==> config.mk <==
export PLATFORM = asap7
export DESIGN_NAME = neuron_mac_serial
export DESIGN_NICKNAME = d
export VERILOG_FILES = /design/src/rtl/neuron_mac_serial.sv
export SDC_FILE = /design/constraint.sdc
export NUM_CORES = 1
export LEC_CHECK = 0
export BUFFER_PORTS_ARGS = -buffer_cell BUFx2_ASAP7_75t_R
export CORE_MARGIN = 1
export CORE_UTILIZATION = 50
export CORNER = WC
export DETAILED_ROUTE_END_ITERATION = 10
export GPL_ROUTABILITY_DRIVEN = 0
export HOLD_SLACK_MARGIN = 10.0
export PLACE_DENSITY = 0.69
export SLEW_MARGIN = 20
export SYNTH_ARGS = -nofsm -noshare
export SYNTH_HDL_FRONTEND = slang
export SYNTH_SLANG_ARGS = --single-unit
export TNS_END_PERCENT = 30
==> constraint.sdc <==
# times in ps, capacitances in fF
create_clock -name clk -period 3750 [get_ports clk]
set_input_delay 1125 -clock clk [delete_from_list [all_inputs] [get_ports clk]]
set_output_delay 1125 -clock clk [all_outputs]
set_load 2 [all_outputs]
==> src/rtl/neuron_mac_serial.sv <==
// ---------------------------------------------------------------------------
// neuron_mac_serial
//
// Time-multiplexed fully-connected neuron. One signed activation is accepted
// per cycle and multiply-accumulated against a runtime-loadable weight bank
// through a single multiplier. After N_IN beats the biased sum is shifted,
// optionally rectified, saturated and presented on a valid/ready output.
//
// Optional feature macro: NEURON_RELU_EN
//   defined   : negative sums give 0, positive sums saturate high only
//   undefined : linear output with signed two-sided saturation
//
// Ports
//   clk      in   clock
//   reset    in   synchronous, active-high reset
//   w_we     in   weight/bias write strobe (honoured in IDLE only)
//   w_addr   in   0..N_IN-1 selects a weight, N_IN selects the bias
//   w_data   in   signed weight/bias value
//   a_valid  in   activation beat valid
//   a_ready  out  activation beat accepted when a_valid & a_ready
//   a_data   in   signed activation
//   y_valid  out  result valid
//   y_ready  in   result consumed when y_valid & y_ready
//   y_data   out  signed result
//   busy     out  high in every state except IDLE
// ---------------------------------------------------------------------------
module neuron_mac_serial #(
  parameter int N_IN  = 15,
  parameter int DW    = 8,
  parameter int WW    = 8,
  parameter int ACC_W = 24,
  parameter int OUT_W = 16,
  parameter int SHIFT = 0
) (
  input  logic                        clk,
  input  logic                        reset,
  input  logic                        w_we,
  input  logic [$clog2(N_IN+1)-1:0]   w_addr,
  input  logic signed [WW-1:0]        w_data,
  input  logic                        a_valid,
  output logic                        a_ready,
  input  logic signed [DW-1:0]        a_data,
  output logic                        y_valid,
  input  logic                        y_ready,
  output logic signed [OUT_W-1:0]     y_data,
  output logic                        busy
);

  localparam int AW = $clog2(N_IN + 1);
  localparam int PW = DW + WW;
  // Width wide enough to hold both the accumulator and the output range with
  // a spare sign bit, so the clamp compares never wrap.
  localparam int EW = ((ACC_W > OUT_W) ? ACC_W : OUT_W) + 1;

  localparam logic [AW-1:0] LAST_IDX  = AW'(N_IN - 1);
  localparam logic [AW-1:0] BIAS_ADDR = AW'(N_IN);

  localparam logic signed [OUT_W-1:0] OUT_MAX = {1'b0, {(OUT_W-1){1'b1}}};
  localparam logic signed [OUT_W-1:0] OUT_MIN = {1'b1, {(OUT_W-1){1'b0}}};
  localparam logic signed [EW-1:0] OUT_MAX_E = {{(EW-OUT_W+1){1'b0}}, {(OUT_W-1){1'b1}}};
  localparam logic signed [EW-1:0] OUT_MIN_E = {{(EW-OUT_W+1){1'b1}}, {(OUT_W-1){1'b0}}};

  typedef enum logic [1:0] {
    S_IDLE  = 2'd0,
    S_ACCUM = 2'd1,
    S_RND   = 2'd2,
    S_OUT   = 2'd3
  } state_t;

  state_t r_state;
  state_t w_state_nxt;

  // Entries 0..N_IN-1 are weights, entry N_IN is the bias.
  logic signed [WW-1:0]    r_wmem [0:N_IN];

  logic signed [ACC_W-1:0] r_acc_p0;
  logic [AW-1:0]           r_idx_p0;
  logic                    r_y_valid_p1;
  logic signed [OUT_W-1:0] r_y_data_p1;

  logic                    w_a_ready;
  logic                    w_fire;
  logic signed [WW-1:0]    w_coef;
  logic signed [PW-1:0]    w_prod;
  logic signed [ACC_W-1:0] w_prod_ext;
  logic signed [ACC_W-1:0] w_bias_ext;
  logic signed [ACC_W-1:0] w_shifted;

  // Floor shift of the accumulator (arithmetic on a signed operand).
  function automatic logic signed [ACC_W-1:0] shift_floor(input logic signed [ACC_W-1:0] acc);
    shift_floor = acc >>> SHIFT;
  endfunction

  // Optional ReLU on the true sign bit, then clamp to the OUT_W range.
  function automatic logic signed [OUT_W-1:0] sat_out(input logic signed [ACC_W-1:0] s);
    logic signed [EW-1:0]    s_e;
    logic signed [OUT_W-1:0] res;
    s_e = {{(EW-ACC_W){s[ACC_W-1]}}, s};
    if (s_e > OUT_MAX_E)      res = OUT_MAX;
    else if (s_e < OUT_MIN_E) res = OUT_MIN;
    else                      res = s_e[OUT_W-1:0];
`ifdef NEURON_RELU_EN
    if (s[ACC_W-1]) res = '0;
`endif
    sat_out = res;
  endfunction

  assign w_coef     = r_wmem[r_idx_p0];
  assign w_prod     = a_data * w_coef;
  assign w_prod_ext = {{(ACC_W-PW){w_prod[PW-1]}}, w_prod};
  assign w_bias_ext = {{(ACC_W-WW){r_wmem[N_IN][WW-1]}}, r_wmem[N_IN]};
  assign w_shifted  = shift_floor(r_acc_p0);
  assign w_fire     = a_valid & w_a_ready;

  always_ff @(posedge clk) begin
    if (reset) r_state <= S_IDLE;
    else       r_state <= w_state_nxt;
  end

  always_comb begin
    w_state_nxt = r_state;
    w_a_ready   = 1'b0;
    case (r_state)
      S_IDLE: begin
        // A pending weight write takes priority over an incoming beat.
        w_a_ready = !w_we;
        if (a_valid && !w_we) w_state_nxt = (N_IN == 1) ? S_RND : S_ACCUM;
      end
      S_ACCUM: begin
        w_a_ready = 1'b1;
        if (a_valid && (r_idx_p0 == LAST_IDX)) w_state_nxt = S_RND;
      end
      S_RND:   w_state_nxt = S_OUT;
      S_OUT:   if (y_ready) w_state_nxt = S_IDLE;
      default: w_state_nxt = S_IDLE;
    endcase
  end

  // Weight bank: writable only while idle so a running sum never sees a change.
  always_ff @(posedge clk) begin
    if (reset) begin
      for (int i = 0; i <= N_IN; i++) r_wmem[i] <= '0;
    end else if ((r_state == S_IDLE) && w_we && (w_addr <= BIAS_ADDR)) begin
      r_wmem[w_addr] <= w_data;
    end
  end

  // ---- stage p0: serial multiply-accumulate --------------------------------
  always_ff @(posedge clk) begin
    if (reset) begin
      r_acc_p0 <= '0;
      r_idx_p0 <= '0;
    end else begin
      case (r_state)
        S_IDLE: if (w_fire) begin
          r_acc_p0 <= w_bias_ext + w_prod_ext;
          r_idx_p0 <= AW'(1);
        end
        S_ACCUM: if (w_fire) begin
          r_acc_p0 <= r_acc_p0 + w_prod_ext;
          r_idx_p0 <= r_idx_p0 + 1'b1;
        end
        S_OUT: if (y_ready) begin
          r_acc_p0 <= '0;
          r_idx_p0 <= '0;
        end
        default: ;
      endcase
    end
  end

  // ---- stage p1: shift / ReLU / saturate and hold for the consumer ---------
  always_ff @(posedge clk) begin
    if (reset) begin
      r_y_valid_p1 <= 1'b0;
      r_y_data_p1  <= '0;
    end else if (r_state == S_RND) begin
      r_y_valid_p1 <= 1'b1;
      r_y_data_p1  <= sat_out(w_shifted);
    end else if ((r_state == S_OUT) && y_ready) begin
      r_y_valid_p1 <= 1'b0;
    end
  end

  assign a_ready = w_a_ready;
  assign y_valid = r_y_valid_p1;
  assign y_data  = r_y_data_p1;
  assign busy    = (r_state != S_IDLE);

endmodule

Yosys cells after proc, flatten, opt, wreduce, memory -nomap -nowiden
Memories as Yosys holds them, arrays and structs flattened. A register that Yosys moved wholly into a read port is not among the register bits.
Index checks and enable logic that the tools add are counted.
{"block": "word_totals", "reg_bits": 47, "mem_bits_rw": 128, "in_bits": 25, "out_inout_bits": 19, "word_cells": 61, "n_memories": 1}
{"block": "op_classes", "n_addsub": 3, "multipliers": 1, "order_cmp": 2, "eq_ne": 9, "n_mux": 27, "bitwise_logic": 1, "reduce_logical": 12}
{"name": "r_wmem", "words": 16, "word_bits": 8, "rd": 2, "rd_clocked_by_memory_dff": 1, "wr": 16, "line_no": "74", "text": "logic signed [WW-1:0] r_wmem [0:N_IN];"}
{"cell": "$mux W24", "n": 3}
{"cell": "$pmux W24 S3", "n": 1}
{"cell": "$mux W16", "n": 2}
{"cell": "$add A24 B16 Y24", "n": 1}
{"cell": "$gt A24 B16 Y1 const B", "n": 1}
{"cell": "$lt A24 B16 Y1 const B", "n": 1}
{"cell": "$mux W4", "n": 6}
{"cell": "$add A8 B16 Y17", "n": 1}
{"cell": "$mul A8 B8 Y16", "n": 1}
{"cell": "$pmux W4 S3", "n": 1}
{"cell": "$ne A2 B2 Y1 const B", "n": 5}
{"cell": "$mux W1", "n": 8}
{"cell": "$mux W8", "n": 1}
{"cell": "$pmux W2 S4", "n": 1}
{"cell": "$reduce_or A8 Y1", "n": 1}
{"cell": "$mux W2", "n": 3}
{"cell": "$add A4 B1 Y4 const B", "n": 1}
{"cell": "$eq A2 B2 Y1 const B", "n": 2}
{"cell": "$eq A4 B4 Y1 const B", "n": 1}
{"cell": "$logic_and A1 B1 Y1", "n": 4}
{"cell": "$reduce_and A4 Y1", "n": 1}
{"cell": "$reduce_bool A2 Y1", "n": 2}
{"cell": "$reduce_and A3 Y1", "n": 1}
{"cell": "$reduce_bool A3 Y1", "n": 1}
{"cell": "5 further kinds", "n": 5}

Logic depth before layout (Yosys ltp)
{"block": "logic_depth", "depth_word": 7, "depth_mapped": 34, "mapped_depth_nobuf": 30}

Least setup slack after synthesis
No wires, ideal clock.
{"block": "synth_path", "kind": "input to register", "from": "in a_data[0]", "to": "reg r_acc_p0[18]", "setup_time_ps": 29.8, "t_arrival_ps": 2395.9, "required_ps": 3720.2, "setup_slack_ps": 1324.3, "cell_stages": 26, "n_path_buf": 1, "path_cell_list": "BUFx2 > AND3x1 > AND2x2 > FAx1 > XNOR2x2 > XNOR2x2 > OR3x1 > INVx1 > FAx1 > INVx1 > FAx1 > INVx1 > FAx1 > FAx1 > INVx1 > MAJx2 > MAJx2 > MAJx2 > MAJx2 > MAJx2 > MAJx2 > MAJx2 > OA211x2 > AO32x1 > AO21x1 > AOI221x1"}
{"block": "synth_via", "elab_chain_cells": 4, "elab_cells_between_ends": 6, "cone_classes": "add/sub (2); mul (1); mux (3)"}
{"element": "start, declared", "line_no": "42", "text": "input logic signed [DW-1:0] a_data,"}
{"element": "$mul A8 B8 Y16 *", "line_no": "109", "text": "assign w_prod = a_data * w_coef;"}
{"element": "$add A24 B16 Y24 or $add A8 B16 Y17 (tied branches)", "line_no": "160, 156"}
{"element": "$mux W24 (on tied branches)", "line_no": "159, 155"}
{"element": "$pmux W24 S3 *", "line_no": "154", "text": "case (r_state)"}
{"element": "end signal, assigned", "line_no": "156", "text": "r_acc_p0 <= w_bias_ext + w_prod_ext;"}
{"element": "end signal, assigned", "line_no": "160", "text": "r_acc_p0 <= r_acc_p0 + w_prod_ext;"}
{"element": "end, declared", "line_no": "76", "text": "logic signed [ACC_W-1:0] r_acc_p0;"}
Every way passes the cells marked *; elsewhere a longest branch is shown, timed or not. The select of a mux whose other input is x is not followed.
A chain may end at the register's enable or synchronous reset.

Worst setup path in the final report
Same ends and word-level chain as after synthesis.

==> summary.txt <==
Synth
  – Main combinational cell family by area after synthesis: compound AO/OA/AOI/OAI gates
  – Synthesized cell area: 183 um^2
  – Mean Syn Cell Area: around 0.12 um^2
  – YS warnings: 1
  – Synth Register Bits: 179
  – Synth Net Count: approximately 1600
  – Predominant post-synthesis flop cell: DFFHQNx1
  – Sequential area share after synthesis: 28.5%
  – Number of distinct library cells after synthesis: 44
  – Adder-cell area share of the yosys netlist: 9.06%
  – Dominant cell type by area after synthesis: DFFHQNx1
  – Xor/xnor cell area share of the yosys netlist: 6.63%
  – Synth top area share: 28.5%
  – Simple-gate portion of the synthesized area: between 15 and 20%
  – Post-synth ARST share: 0%
  – Area fraction in compound gates after synthesis: ~28%
  – Ranking of synthesized cells by area: DFFHQNx1, OA21x2, FAx1, XNOR2x2, INVx1
  – Mapped Cells: between 1000 and 1500

Timing
  – Hold Violations, Final: 0
  – Number of setup violations in the final report: 0
  – Clk_skew: 14.0 ps
  – Measured slew at the worst slew-check pin: 236 ps
  – Total negative setup slack: 0 ps
  – Final period utilization: 63.4%
  – Achievable frequency: 420 MHz
  – Worst slew margin: a little over a quarter
  – RSZ-0062 raised after global routing: no
  – Final Max Slew Viols: 0
  – Min cycle time layout: 2379 ps

Pwr
  – Pwr/cell area: 997 nW/um^2
  – Pwr Total: 190 uW
  – Max IR drop VDD: 0.500 mV
  – Leak: 2470 nW

Route
  – Post-DRT Antenna Nets: 0
  – Pre-Repair DR Iteration Count: 4
  – Vias per inst: around 8
  – Via Count: 12829
  – DR iter-0 viols: between 400 and 500
  – DRT Wirelength: 3.73 mm
  – Post-route DRC: 0
  – Avg WL per Cell: 2.33 um
  – M2 WL: 1.42 mm
  – M4 WL: between 200 and 300 um
  – DR WL M3: 1.96 mm

Global route
  – Total grt overflow: 0
  – Total GRT Usage: 10.1%
  – Vias in the first global route: approximately 11000
  – Largest net degree at the start of global routing: 77
  – Global-route wire length before repair: 5.92 mm

Layout
  – Commonest non-fill, non-tap cells in the layout: INVx1, DFFHQNx1, OA21x2, NAND2x1, OA211x2
  – Register area: 52.2 um^2
  – Layout Nets: between 1500 and 2000
  – Syn-to-layout area delta: 3.98%
  – Area occupied by multi-input gates: 111 um^2
  – Diode count: 0
  – Share of cells above drive strength 1: roughly a third
  – Commonest non-fill, non-tap cell in the layout: INVx1
  – # fillers: about 1800

Clocking
  – H-tree depth: 4
  – Post-cts gate resize count: 0
  – Postcts setup bufs: 0
  – Num Clock Sinks: approximately 180
  – Clock Latency Late Sink: 134 ps
  – CTS root buffer: BUFx4
  – CTS Buffer Depth: 2
  – Reg clk slew, reported paths: 28 ps
  – CTS buffer count: 17
  – CTS tree: built
  – Hold Buf Count CTS: 0

Die
  – Initial cell density of the core: between 50% and 60%
  – Rows: 70
  – Die width: 21.1 um
  – Die Y: between 20 and 25 um
  – Die area: ~450 um^2
  – Core ar.: roughly 360 um^2
  – I/O Pins: 44

Critical path
  – Setup crit end kind: flip-flop
  – R2r endpoint: r_acc_p0[18]
  – Critical path type: in2reg
  – Req. time, crit path: 3842 ps
  – CP Launch Point: a_data[0]
  – Critical path arrival: 2471 ps
  – Flop-to-flop setup slack: approximately 1800 ps
  – Worst Reg-to-Reg Cells: 31
  – Setup crit start kind: input port
  – CP endpoint: r_acc_p0[18]
  – CP Max Fanout: 10

Placed design
  – DP HPWL: 2.64 mm
  – Port Buf Inserts: 43

Run status
  – Outcome: finished, final reports clean

Run
  – Maxcap violations: 0

Worst hold path
  – HP Class: reg2reg
## worst min path at each step
stage / cells after the start / to / slack, ps / start
finish: 2 / r_wmem[0][1] / 98 / r_wmem[0][1]
detailed placement: 2 / r_wmem[0][1] / 98 / r_wmem[0][1]
global route: 2 / r_wmem[2][1] / 101 / r_wmem[2][1]
CTS: 2 / r_wmem[0][1] / 98 / r_wmem[0][1]
global placement: 2 / r_wmem[0][1] / 98 / r_wmem[0][1]
floorplan: 2 / r_wmem[8][0] / 96 / r_wmem[8][0]
## metrics by stage
step	std cells	setup WS [ps]	utilization (%)	instance area, um^2	hold WS (ps)
3_3_place_gp	1559	1262	50.4	181	98.4
6_report	1605	1371	52.8	190	97.6
3_5_place_dp	1567	1250	50.6	182	97.8
5_1_grt	1605	1329	52.8	190	101
4_1_cts	1599	1374	52.5	189	97.9
2_1_floorplan	1488	1324	-	183	96.4
## critical path: stages
cell and delay [ps]:
BUFx2 43, AND3x1 59, AND2x2 41, FAx1 102, XNOR2x2 65, XNOR2x2 57, OR3x1 45, INVx1 27
FAx1 41, INVx1 30, FAx1 119, INVx1 48, FAx1 59, FAx1 63, INVx1 30, MAJx2 49
MAJx2 47, MAJx2 45, MAJx2 47, MAJx2 44, MAJx2 47, MAJx2 58, OA211x2 60, AO32x1 53
AO21x1 37, AOI221x1 25
## logic make-up after synthesis
group	Yosys count
buffers and inverters	348
adders and majority gates	92
DFF	179
AOI/OAI and AO/OA	460
and+or+nand+nor	334
xor gates and xnor gates	75
## metal layers
metal | vias to the layer above | share of wire, % | track usage [%]
M5 | 0 | 1.8 | 2.02
M6 | 0 | 0 | 0
M2 | 7266 | 38 | 23.2
M1 | 4847 | - | -
M3 | 651 | 53 | 21.6
M4 | 65 | 7.5 | 1.94
M7 | - | 0 | 0
## state kept, by name, summed over array words and instances (netlist names), named ones only
register,cells
y_valid,1
r_wmem,128
r_idx_p0,4
y_data,16
r_acc_p0,24
r_state,2
## Yosys cell counts (4+ instances only)
master,count
INVx1,225
DFFHQNx1,179
OA21x2,135
BUFx2,107
NAND2x1,91
OA211x2,79
OAI21x1,73
AO21x1,68
AND3x1,66
XNOR2x2,64
FAx1,62
OR3x1,50
AND2x2,43
AO32x1,42
NOR2x1,37
MAJx2,30
AO221x1,21
AND4x1,12
AOI21x1,11
OA33x2,10
OR2x2,10
BUFx3,7
XNOR2x1,7
AOI22x1,6
BUFx6f,6
NAND3x1,6
OA31x2,5
AND5x1,4
AOI211x1,4
XOR2x2,4
## power breakdown
part	switching, mW	total, mW	internal [mW]
clock network	0.0194	0.0393	0.0198
registers	0.00352	0.0524	0.0484
logic	0.0478	0.0980	0.0483
## layout make-up
type	instances	area share (%)
inverters	225	5.18
well taps	140	2.14
multi-input cells	961	58.4
repair buffers	68	3.19
flip-flops and latches	179	27.4
clock buffers	19	2.11
clock inverters	13	1.50
Power figures use the tool's default switching activity.
